==> config.mk <==
export PLATFORM = asap7
export DESIGN_NAME = pc_gen_flat
export DESIGN_NICKNAME = d
export VERILOG_FILES = /design/src/rtl/pc_gen_if.sv /design/src/rtl/pc_gen.sv /design/src/flat_wrapper.sv
export SDC_FILE = /design/constraint.sdc
export NUM_CORES = 1
export LEC_CHECK = 0
export ABC_AREA = 1
export BUFFER_PORTS_ARGS = -buffer_cell BUFx2_ASAP7_75t_R
export CORE_MARGIN = 1.5
export CORE_UTILIZATION = 45
export CORNER = BC
export CTS_CLUSTER_SIZE = 16
export DETAILED_ROUTE_END_ITERATION = 8
export PLACE_DENSITY = 0.74
export SLEW_MARGIN = 20
export SYNTH_ARGS = -nofsm -noshare
export SYNTH_HDL_FRONTEND = slang
export SYNTH_SLANG_ARGS = --single-unit
==> constraint.sdc <==
# times in ps, capacitances in fF
create_clock -name clk -period 280 [get_ports clk]
set_clock_uncertainty 20 [all_clocks]
set_input_delay 42 -clock clk [delete_from_list [all_inputs] [get_ports clk]]
set_output_delay 42 -clock clk [all_outputs]
set_load 1 [all_outputs]
==> src/rtl/pc_gen_if.sv <==
// Fetch-stage control/address bundle between the pipeline controller and pc_gen.
// master: pipeline side that requests stalls and redirects.
// slave:  pc_gen side that produces the fetch address.
interface pc_gen_if;
  logic        stall_i;
  logic        branch_flag_i;
  logic [31:0] branch_target_i;
  logic        flush_i;
  logic [31:0] new_pc_i;
  logic [31:0] pc_o;
  logic        ce_o;
  logic        pend_o;
  logic        addr_err_o;

  modport master (
    output stall_i, branch_flag_i, branch_target_i, flush_i, new_pc_i,
    input  pc_o, ce_o, pend_o, addr_err_o
  );

  modport slave (
    input  stall_i, branch_flag_i, branch_target_i, flush_i, new_pc_i,
    output pc_o, ce_o, pend_o, addr_err_o
  );
endinterface

==> src/rtl/pc_gen.sv <==
// MIPS32 fetch-stage program-counter generator.
// Sequential increment, stall hold, branch/jump redirect with a one-entry
// pending buffer for branches that arrive during a stall, and flush redirect.
// Optional feature macro: ALIGN_CHECK_EN
//   defined   - misaligned redirect targets are dropped and pulse addr_err_o
//   undefined - target bits [1:0] are cleared and the redirect is taken
// All outputs are registered; reset is synchronous, active-low.
module pc_gen #(
  parameter logic [31:0] RESET_VEC = 32'h0000_0000,
  parameter logic [31:0] PC_STEP   = 32'd4
) (
  input  logic     clk,
  input  logic     rst_n,
  pc_gen_if.slave  bus
);

  typedef enum logic {
    IDLE = 1'b0,
    RUN  = 1'b1
  } state_t;

  state_t      state_q, state_d;
  logic [31:0] pc_q, pc_d;
  logic [31:0] pend_tgt_q, pend_tgt_d;
  logic        ce_q, ce_d;
  logic        pend_q, pend_d;
  logic        err_q, err_d;

  // Redirect target qualification: "ok" says the target may be used,
  // "tgt" is the address actually loaded into the PC.
  logic        flush_ok, branch_ok;
  logic [31:0] flush_tgt, branch_tgt;

`ifdef ALIGN_CHECK_EN
  assign flush_ok   = (bus.new_pc_i[1:0] == 2'b00);
  assign branch_ok  = (bus.branch_target_i[1:0] == 2'b00);
  assign flush_tgt  = bus.new_pc_i;
  assign branch_tgt = bus.branch_target_i;
`else
  assign flush_ok   = 1'b1;
  assign branch_ok  = 1'b1;
  assign flush_tgt  = bus.new_pc_i & 32'hFFFF_FFFC;
  assign branch_tgt = bus.branch_target_i & 32'hFFFF_FFFC;
`endif

  // A rejected redirect behaves as if it had not been requested; the error
  // pulse is only raised for a request that priority would have honoured.
  logic flush_take, branch_take, bad_redirect;
  assign flush_take   = bus.flush_i && flush_ok;
  assign branch_take  = bus.branch_flag_i && branch_ok;
  assign bad_redirect = (bus.flush_i && !flush_ok) ||
                        (!flush_take && bus.branch_flag_i && !branch_ok);

  // State register.
  // NOTE: sequential state uses non-blocking (<=) so every flop samples
  // pre-edge values regardless of block ordering.
  always_ff @(posedge clk) begin
    if (!rst_n) state_q <= IDLE;
    else        state_q <= state_d;
  end

  // Next-state logic: IDLE lasts exactly one cycle after reset release.
  always_comb begin
    state_d = state_q;
    case (state_q)
      IDLE:    state_d = RUN;
      RUN:     state_d = RUN;
      default: state_d = IDLE;
    endcase
  end

  // Next-value logic for the registered outputs, in redirect priority order.
  always_comb begin
    // NOTE: every variable gets a default first so no path can infer a latch.
    pc_d       = pc_q;
    pend_tgt_d = pend_tgt_q;
    ce_d       = ce_q;
    pend_d     = pend_q;
    err_d      = 1'b0;
    case (state_q)
      IDLE: begin
        ce_d = 1'b1;
      end
      RUN: begin
        ce_d  = 1'b1;
        err_d = bad_redirect;
        if (flush_take) begin
          pc_d   = flush_tgt;
          pend_d = 1'b0;
        end else if (bus.stall_i) begin
          if (branch_take) begin
            pend_tgt_d = branch_tgt;
            pend_d     = 1'b1;
          end
        end else if (branch_take) begin
          pc_d   = branch_tgt;
          pend_d = 1'b0;
        end else if (pend_q) begin
          pc_d   = pend_tgt_q;
          pend_d = 1'b0;
        end else begin
          pc_d = pc_q + PC_STEP;
        end
      end
      default: ;
    endcase
  end

  // Output/datapath registers.
  always_ff @(posedge clk) begin
    if (!rst_n) begin
      pc_q       <= RESET_VEC;
      pend_tgt_q <= 32'h0000_0000;
      ce_q       <= 1'b0;
      pend_q     <= 1'b0;
      err_q      <= 1'b0;
    end else begin
      pc_q       <= pc_d;
      pend_tgt_q <= pend_tgt_d;
      ce_q       <= ce_d;
      pend_q     <= pend_d;
      err_q      <= err_d;
    end
  end

  assign bus.pc_o       = pc_q;
  assign bus.ce_o       = ce_q;
  assign bus.pend_o     = pend_q;
  assign bus.addr_err_o = err_q;

endmodule

==> src/flat_wrapper.sv <==
// flat-port wrapper written by rule: the top's interface ports become plain ports
module pc_gen_flat 
#(
  parameter logic [31:0] RESET_VEC = 32'h0000_0000,
  parameter logic [31:0] PC_STEP   = 32'd4
)
  (clk, rst_n, bus_stall_i, bus_branch_flag_i, bus_branch_target_i, bus_flush_i, bus_new_pc_i, bus_pc_o, bus_ce_o, bus_pend_o, bus_addr_err_o);
  pc_gen_if bus_i ();
  input  logic clk;
  input  logic rst_n;
  input wire logic [$bits(bus_i.stall_i)-1:0] bus_stall_i;
  input wire logic [$bits(bus_i.branch_flag_i)-1:0] bus_branch_flag_i;
  input wire logic [$bits(bus_i.branch_target_i)-1:0] bus_branch_target_i;
  input wire logic [$bits(bus_i.flush_i)-1:0] bus_flush_i;
  input wire logic [$bits(bus_i.new_pc_i)-1:0] bus_new_pc_i;
  output wire logic [$bits(bus_i.pc_o)-1:0] bus_pc_o;
  output wire logic [$bits(bus_i.ce_o)-1:0] bus_ce_o;
  output wire logic [$bits(bus_i.pend_o)-1:0] bus_pend_o;
  output wire logic [$bits(bus_i.addr_err_o)-1:0] bus_addr_err_o;
  assign bus_i.stall_i = bus_stall_i;
  assign bus_i.branch_flag_i = bus_branch_flag_i;
  assign bus_i.branch_target_i = bus_branch_target_i;
  assign bus_i.flush_i = bus_flush_i;
  assign bus_i.new_pc_i = bus_new_pc_i;
  assign bus_pc_o = bus_i.pc_o;
  assign bus_ce_o = bus_i.ce_o;
  assign bus_pend_o = bus_i.pend_o;
  assign bus_addr_err_o = bus_i.addr_err_o;
  pc_gen #(.RESET_VEC(RESET_VEC), .PC_STEP(PC_STEP)) u_core (.clk(clk), .rst_n(rst_n), .bus(bus_i));
endmodule
==> results_dict.tcl, run 1 <==
set metrics [dict create \
    rsz0062_at_grt "false" \
    p_leak_uw 0.0458 \
    grt_max_degree 41 \
    gp_congestion 0.571 \
    report.final.slew_viol_count 0 \
    startpoint "u_core.bus.pc_o[2]$_SDFFE_PN0P_" \
    crit_buf_inv 1 \
    maxSlewHeadroom_pct 66.7 \
    ys_seq_area_share_pct 27.4 \
    ff2ff_path_depth 9 \
    ir_drop_uv 3490 \
    numCtsBuffers 9 \
    period_needed_ps 245 \
    worstSetupEndpoint "u_core.bus.pc_o[19]$_SDFFE_PN0P_" \
    drt_first_pass_iters 4 \
    cts_root_buf "BUFx4" \
    ys_top_cells_by_area "DFFHQNx1 (27%), AOI21x1 (13%), NAND2x1 (12%)" \
    yosys_register_bits 62 \
    start_kind "flip-flop" \
    syn_area_um2 65.9 \
    yosysUniqueCellTypes 33 \
    rows 44 \
    cts-htree-levels 3 \
    clk_latency_ps 48 \
    diodes 0 \
    dieWidth_um 15.1 \
    worst_ep_arrival_time_ps 265 \
    grt_usage_pct 8.45 \
    use_m2_pct 18.2 \
    area_delta_synth_final_pct 21.8 \
    crit_family "simple AND/OR/NAND/NOR gates" \
    initialDrtViolationCount 50 \
    synthCells 558 \
    m3_usage_pct 17.0 \
    dpl.hpwl_um 1180 \
    min_path_cells 4 \
    m4_length_um 152 \
    m3_length_um 762 \
    io_pins 104 \
    worst_path_max_delay_cell "DFFHQNx1" \
    crit_top_cell "NOR2x2" \
    syn_area_per_cell_um2 0.118 \
    path_depth 9 \
    fmax_mhz 4070 \
    crit_fanout 6 \
    die_y_um 15.1 \
    wirelength_um 1570 \
    critPathRequiredTime_ps 300 \
    worst_slack_ps 34.6 \
    cts.repair.resized 0 \
    final_nets 780 \
    top_usage_layer "M2" \
    reg2reg_slack_ps 35 \
    initial_core_util_pct 46.1 \
    use_m4_pct 2.90 \
    overflow 0 \
    post-place-ws_ps 48.4 \
    synth_largest_area_cell "DFFHQNx1" \
    finalSetupViolations 0 \
    outcome "complete, no violations" \
    worstMarginPinSlew_ps 107 \
    wirelength_m2_um 589 \
    cts_tree "done" \
    synth.yosys.warnings 1 \
    vias 5424 \
    coreArea_um2 143 \
    drive_gt1_share_pct 38.0 \
    drtAntennaViolNets 0 \
    r2r_start "u_core.bus.pc_o[2]$_SDFFE_PN0P_" \
    clk_path_buf_depth 2 \
    grt_pass1_wl_um 2490 \
    fin_setup_tns_ps 0 \
    p_per_area_mw_per_mm2 11300 \
    crit_path_end_kind "flip-flop" \
    min-delay-path-class "in2reg" \
    vias_per_cell 6.75 \
    cap_violations 0 \
    port_buffers 96 \
    r2r_end "u_core.bus.pc_o[19]$_SDFFE_PN0P_" \
    detail_route.wl_per_cell_um 1.96 \
    dieArea_um2 228 \
    hold_viol_final 0 \
    critPathKind "reg2reg" \
    crit_chain "NOR2x2, NAND2x2, NOR2x2, AND2x6, AO21x1, NAND2x1, AOI21x1, OAI21x1, BUFx2" \
    period_share_pct 87.6 \
    drc 0 \
    cpPeakStageDelay_ps 54 \
    path_clk_slew_ps 16 \
    grt_pass1_vias 5312 \
    layout_commonest_cell "BUFx2" \
    yosysTopAreaCellShare_pct 27.4 \
    clock-sinks 62 \
    mostFrequentLayoutCells "BUFx2 (165), NAND2x1 (91), AOI21x1 (75)" \
]
[tightest hold or removal path: stages]
cell,delay [ps]
BUFx2,11
BUFx2,13
OAI21x1,9
OAI22x1,6
[cell families after synthesis]
group                  synth area share, %
AND/OR/NAND/NOR                       25.6
XOR/XNOR                              1.22
other                               0.0663
AO/OA/AOI/OAI                         36.4
buffers and inverters                 9.29
flip-flops                            27.4
[sequential cells by signal, summed over array words and instances (netlist names)]
| name | flops |
|---|---|
| u_core.state_q | 1 |
| u_core.bus.pend_o | 1 |
| u_core.bus.pc_o | 30 |
| u_core.pend_tgt_q | 30 |
[report_power, final]
part           leakage (uW)  switching [uW]  total, uW  internal [uW]
clock               0.00164             128        300            171
sequential           0.0101            23.9        382            358
combinational        0.0341             118        225            107
[cell usage after synthesis, drive strengths merged]
cell and number:
BUF 37, AND3 3, AOI21 75, XNOR2 1, OA21 13, AND2 17, AO21 30, DFFHQN 62
OAI21 57, OA211 30, TIELO 1, NAND3 3, OR2 4, NAND2 96, NOR2 59, XOR2 4
INV 56, AO22 2, AO32 2, OAI22 3, NOR3 2, AOI221 1
[what timing repair did]
item                      in CTS  in global routing
setup buffers                  0                  0
hold endpoints to repair      50                  9
hold buffers                  59                  9
[per-layer routing]
metal / part of all wire, % / up-vias
M4: 9.7 / 68
M2: 37 / 2886
M6: 0 / 0
M1: - / 2148
M3: 48 / 322
M5: 4.3 / 0
M7: 0 / -
[cell type report]
| type | count | area [um2] |
|---|---|---|
| Fill cell | 763 | 62.8 |
| Multi-Input combinational cell | 402 | 41.7 |
| Sequential cell | 62 | 18.1 |
| Timing Repair Buffer | 177 | 13.3 |
| Tap cell | 88 | 2.57 |
| Inverter | 56 | 2.49 |
| Clock buffer | 15 | 1.92 |
| Tie cell | 3 | 0.131 |
| Clock inverter | 1 | 0.0729 |
[stage by stage]
step / power (uW) / hold WS [ps] / utilization, % / cell area, um2 / cells
detailed placement: 596 / 21.5 / 51.3 / 73.3 / 720
finish: 906 / 1.53 / 56.1 / 80.3 / 804
floorplan: 545 / 12.8 / - / 66.0 / 560
CTS: 905 / 0.0769 / 55.7 / 79.6 / 795
global route: 930 / 0.0960 / 56.1 / 80.3 / 804
global placement: 594 / 21.2 / 51.3 / 73.3 / 720
[worst min path at each step]
stage                                    startpoint                               end
finish                              bus_new_pc_i[8]   u_core.bus.pc_o[8]$_SDFFE_PN0P_
floorplan                                     rst_n            u_core.state_q$_DFF_P_
detailed placement  u_core.bus.pc_o[7]$_SDFFE_PN0P_   u_core.bus.pc_o[7]$_SDFFE_PN0P_
global route                        bus_new_pc_i[4]   u_core.bus.pc_o[4]$_SDFFE_PN0P_
CTS                                bus_new_pc_i[16]  u_core.bus.pc_o[16]$_SDFFE_PN0P_
global placement    u_core.bus.pc_o[7]$_SDFFE_PN0P_   u_core.bus.pc_o[7]$_SDFFE_PN0P_
No activity file was read; power rests on OpenSTA's default activity.
==> run 2: changes to the inputs <==
Settings changed: SETUP_SLACK_MARGIN from default to 50.0.
==> results_dict.tcl, run 2 (synthesized netlist as in run 1, its figures left out) <==
set metrics [dict create \
    report.final.slew_viol_count 0 \
    crit_fanout 6 \
    drt_first_pass_iters 4 \
    io_pins 104 \
    crit_chain "NOR2x2, NAND2x2, NOR2x2, AND2x6, AO21x1, NAND2x1, AOI21x1, OAI21x1" \
    grt_max_degree 41 \
    m3_length_um 766 \
    cpPeakStageDelay_ps 51 \
    critPathKind "reg2reg" \
    numPlacedInstances 720 \
    clock-sinks 62 \
    p_per_area_mw_per_mm2 11300 \
    initialDrtViolationCount 48 \
    diodes 0 \
    wirelength_m2_um 598 \
    p_leak_uw 0.0464 \
    port_buffers 96 \
    ir_drop_uv 3650 \
    period_share_pct 78.5 \
    cts-htree-levels 3 \
    crit_top_cell "NOR2x2" \
    drc 0 \
    initial_core_util_pct 46.1 \
    worst_path_max_delay_cell "DFFHQNx2" \
    drive_gt1_share_pct 38.5 \
    final_nets 781 \
    rsz0062_at_grt "true" \
    area_delta_synth_final_pct 22.1 \
    die_y_um 15.1 \
    coreArea_um2 143 \
    start_kind "flip-flop" \
    clk_path_buf_depth 2 \
    grt_usage_pct 8.41 \
    worst_ep_arrival_time_ps 237 \
    numCtsBuffers 9 \
    m4_length_um 144 \
    stdcell_count 805 \
    cts_tree "done" \
    post-place-ws_ps 48.4 \
    power.total_uw 907 \
    worst_slack_ps 60.2 \
    fmax_mhz 4550 \
    wirelength_um 1580 \
    gp_congestion 0.571 \
    cts_root_buf "BUFx4" \
    layout_commonest_cell "BUFx2" \
    rows 44 \
    critPathRequiredTime_ps 297 \
    mostFrequentLayoutCells "BUFx2 (161), NAND2x1 (91), AOI21x1 (75)" \
    period_needed_ps 220 \
    maxSlewHeadroom_pct 67.6 \
    detail_route.wl_per_cell_um 1.96 \
    overflow 0 \
    dieWidth_um 15.1 \
    worstMarginPinSlew_ps 104 \
    crit_path_end_kind "flip-flop" \
    hold_viol_final 0 \
    drtAntennaViolNets 0 \
    utilization_pct 56.3 \
    min-delay-path-class "in2reg" \
    cap_violations 0 \
    vias_per_cell 6.73 \
    grt_pass1_vias 5276 \
    crit_buf_inv 0 \
    crit_family "simple AND/OR/NAND/NOR gates" \
    clk_latency_ps 48 \
    path_clk_slew_ps 16 \
    grt_pass1_wl_um 2480 \
    finalSetupViolations 0 \
    dpl.hpwl_um 1180 \
    vias 5414 \
    fin_setup_tns_ps 0 \
    dieArea_um2 228 \
    outcome "complete, no violations" \
]
-- run 2: changes by cell type in the layout (fill, tap and decap cells not counted), sizes merged --
cell  delta
BUF      +1
-- run 2: repair_timing --
action | CTS | global route
hold buffers | 55 | 9
pin swaps | 0 | 2
hold endpoints to repair | 50 | 9
resized for setup | 3 | 2
setup buffers | 0 | 5
setup endpoints to repair | 3 | 7
-- run 2: path summary, 6_finish.rpt --
| kind | from | to | slack, ps | depth (start not counted) |
|---|---|---|---|---|
| worst max-delay path | u_core.bus.pc_o[2]$_SDFFE_PN0P_ | u_core.bus.pc_o[19]$_SDFFE_PN0P_ | 60 | 8 |
| worst min-delay path | bus_new_pc_i[8] | u_core.bus.pc_o[8]$_SDFFE_PN0P_ | 1 | 4 |
| worst max register to register | u_core.bus.pc_o[2]$_SDFFE_PN0P_ | u_core.bus.pc_o[19]$_SDFFE_PN0P_ | 60 | 8 |
| worst min register to register | u_core.bus.pc_o[7]$_SDFFE_PN0P_ | u_core.bus.pc_o[7]$_SDFFE_PN0P_ | 22 | 1 |
-- run 2: stage by stage --
stage / instance area (um2) / hold WS [ps]
finish: 80.5 / 1.20
global route: 80.5 / 0.0960
CTS: 79.4 / 0.0769
detailed placement: 73.3 / 21.5
global placement: 73.3 / 21.2
floorplan: 66.0 / 12.8
-- run 2: cell type report --
| cell class | count | area [um2] |
|---|---|---|
| Clock buffer | 15 | 1.92 |
| Multi-Input combinational cell | 402 | 41.7 |
| Tap cell | 88 | 2.57 |
| Clock inverter | 1 | 0.0729 |
| Inverter | 56 | 2.51 |
| Sequential cell | 62 | 18.1 |
| Tie cell | 3 | 0.131 |
| Timing Repair Buffer | 178 | 13.5 |
| Fill cell | 760 | 62.5 |
-- run 2: power breakdown --
group	switching [uW]	internal (uW)
Clock	128	171
Sequential	23.3	358
Combinational	119	107
Total	270	637
-- run 2: tightest hold or removal path, delay by kind of cell --
family	cells	cell delay [ps]
buffers and inverters	2	24
AOI/OAI and AO/OA	2	15
-- run 2: layer usage --
| metal | vias up | GRT usage (%) | part of all wire [%] |
|---|---|---|---|
| M7 | - | 0 | 0 |
| M6 | 0 | 0 | 0 |
| M5 | 0 | 2.90 | 4.3 |
| M4 | 65 | 2.90 | 9.1 |
| M3 | 297 | 16.8 | 49 |
| M2 | 2902 | 18.2 | 38 |
| M1 | 2150 | - | - |
==> run 3: changes to the inputs <==
Settings changed: ABC_AREA 1 to 0, PLACE_DENSITY 0.74 to 0.77.
Clock period 280 ps to 192 ps, I/O delays scaled along.
==> results_dict.tcl, run 3 <==
set metrics [dict create \
    synthCells 456 \
    initialDrtViolationCount 152 \
    syn_area_per_cell_um2 0.122 \
    report.final.slew_viol_count 0 \
    mostFrequentLayoutCells "BUFx2 (163), BUFx3 (103), DFFHQNx1 (62)" \
    r2r_end "u_core.bus.pc_o[17]$_SDFFE_PN0P_" \
    rows 40 \
    clock-sinks 62 \
    min_path_cells 4 \
    yosysTopAreaCellShare_pct 32.4 \
    maxSlewHeadroom_pct 80.5 \
    synth_ff_type "DFFHQNx1" \
    initial_core_util_pct 46.5 \
    crit_buf_inv 1 \
    finalSetupViolations 29 \
    dieArea_um2 200 \
    p_leak_uw 0.0689 \
    ys_async_sr_fraction_pct 0 \
    detail_route.wl_per_cell_um 2.32 \
    ys_seq_area_share_pct 32.4 \
    fill_cells 489 \
    hold_viol_final 0 \
    whs_endpoint "u_core.bus.pc_o[5]$_SDFFE_PN0P_" \
    cap_violations 0 \
    cts-htree-levels 3 \
    wirelength_m2_um 615 \
    m3_length_um 931 \
    diodes 0 \
    drtAntennaViolNets 0 \
    io_pins 104 \
    crit_chain "BUFx3, OR5x1, OR4x1, OR4x1, AO21x1, AND3x1, OAI22x1" \
    outcome "complete, but fails checks" \
    crit_path_end_kind "flip-flop" \
    synth_largest_area_cell "DFFHQNx1" \
    die_y_um 14.1 \
    synth_commonest_cells "DFFHQNx1 (62), OA211x2 (54), INVx1 (48)" \
    wirelength_um 1940 \
    dieWidth_um 14.1 \
    clk_path_buf_depth 2 \
    clk_latency_ps 47 \
    layout_commonest_cell "BUFx2" \
    hold-worst-slack_ps 1.10 \
    yosysMostFrequentCell "DFFHQNx1" \
    critPathRequiredTime_ps 205 \
    overflow 0 \
    coreArea_um2 120 \
    period_share_pct 121 \
    vias 6129 \
    numCtsBuffers 9 \
    reg2reg_slack_ps -40 \
    cts_tree "done" \
    crit_top_cell "OR4x1" \
    worst_ep_arrival_time_ps 246 \
    p_per_area_mw_per_mm2 15300 \
    min_from "bus_new_pc_i[5]" \
    rsz0062_at_grt "true" \
    path_clk_slew_ps 17 \
    synth.yosys.warnings 1 \
    grt_usage_pct 11.3 \
    period_needed_ps 232 \
    m4_length_um 305 \
    vias_per_cell 7.31 \
    critPathKind "reg2reg" \
    yosys_register_bits 62 \
    port_buffers 96 \
    r2r_start "u_core.bus.pc_o[4]$_SDFFE_PN0P_" \
    failed_checks "setup timing" \
    syn_area_um2 55.9 \
    drt_first_pass_iters 4 \
    worst_path_max_delay_cell "DFFHQNx1" \
    drc 0 \
    worstMarginPinSlew_ps 62.5 \
    ys_top_cells_by_area "DFFHQNx1 (32%), OA211x2 (11%), NAND2x1 (6.6%)" \
    min-delay-path-class "in2reg" \
    drive_gt1_share_pct 64.4 \
    dpl.hpwl_um 1150 \
    worst_slack_ps -40.2 \
    fmax_mhz 4310 \
    ir_drop_uv 10800 \
    grt_pass1_vias 5821 \
    crit_family "simple AND/OR/NAND/NOR gates" \
    area_delta_synth_final_pct 60.1 \
    utilization_pct 74.4 \
    gp_congestion 0.566 \
    grt_pass1_wl_um 2880 \
    cpPeakStageDelay_ps 40 \
    ff2ff_path_depth 7 \
    grt_max_degree 25 \
    start_kind "flip-flop" \
    cts_root_buf "BUFx4" \
    crit_fanout 3 \
    yosysUniqueCellTypes 30 \
    final_nets 822 \
]
[run 3: cell types whose count changed after synthesis, sizes merged, moves of 11 or more]
cell | previous run | this run
AOI21 | 75 | 14
OAI21 | 57 | 11
XNOR2 | 1 | 12
OA211 | 30 | 54
NOR2 | 59 | 14
AND3 | 3 | 14
OR3 | 0 | 22
AND2 | 17 | 4
OR4 | 0 | 18
NAND2 | 96 | 42
AO221 | 0 | 19
[run 3: timing repair]
action	CTS	global route
setup endpoints to repair	93	93
pin swaps	37	46
gates cloned	6	3
endpoints found under the hold margin	58	1
setup buffers	39	12
hold buffers	95	1
resized for setup	131	51
[run 3: tightest hold or removal path: cells and delay by family]
kind / cells / cell delay (ps)
AOI/OAI and AO/OA: 2 / 29
buffers and inverters: 2 / 23
[run 3: metal layers]
layer / GRT usage, % / share of wire, % / up-vias
M7: 0 / 0 / -
M1: - / - / 2248
M3: 23.2 / 48 / 629
M4: 3.53 / 16 / 93
M2: 24.4 / 32 / 3157
M5: 4.08 / 4.7 / 2
M6: 0 / 0 / 0
[run 3: cell families after synthesis]
family	Yosys count	synth area share, %
AOI/OAI and AO/OA	166	33.9
and+or+nand+nor	130	21.2
buffers and inverters	84	8.69
DFF	62	32.4
xor gates and xnor gates	13	3.78
other	1	0.0783
[run 3: how the worst max path moves through the flow]
stage / startpoint / end / slack (ps) / cells past startpoint
after floorplan: u_core.bus.pc_o[2]$_SDFFE_PN0P_ / u_core.bus.pc_o[26]$_SDFFE_PN0P_ / -50 / 7
after global placement: u_core.bus.pc_o[9]$_SDFFE_PN0P_ / u_core.bus.pc_o[19]$_SDFFE_PN0P_ / -36 / 7
after detailed placement: u_core.bus.pc_o[8]$_SDFFE_PN0P_ / u_core.bus.pc_o[19]$_SDFFE_PN0P_ / -38 / 7
after CTS: u_core.bus.pc_o[4]$_SDFFE_PN0P_ / u_core.bus.pc_o[17]$_SDFFE_PN0P_ / -36 / 7
after global routing: u_core.bus.pc_o[4]$_SDFFE_PN0P_ / u_core.bus.pc_o[17]$_SDFFE_PN0P_ / -44 / 7
final: u_core.bus.pc_o[4]$_SDFFE_PN0P_ / u_core.bus.pc_o[17]$_SDFFE_PN0P_ / -40 / 7
[run 3: final cells by class]
cell class                 instances  area (um2)  share of cell area [%]
multi-input combinational        310        34.6                    38.6
clock buffer                      14        1.57                    1.76
timing repair buffer             318        29.7                    33.2
clock inverter                     2       0.146                   0.163
inverter                          49        2.90                    3.24
tie                                3       0.131                   0.147
tap                               80        2.33                    2.61
sequential                        62        18.1                    20.2
[run 3: power breakdown]
group	leakage [uW]	internal, uW	switching, uW
logic	0.0575	252	182
registers	0.0101	522	21.2
clock network	0.00132	196	194
total	0.0689	969	397
[run 3: through the flow]
step           worst slack (ps)  instances  setup TNS (ps)  total power (uW)  cell area (um2)
2_1_floorplan             -49.8        458            -767               753             56.4
3_3_place_gp              -36.0        666            -707               858             69.2
3_5_place_dp              -38.1        666            -745               861             69.2
4_1_cts                   -35.5        822            -658              1330             85.9
5_1_grt                   -44.0        838            -890              1390             89.4
6_report                  -40.2        838            -803              1370             89.4
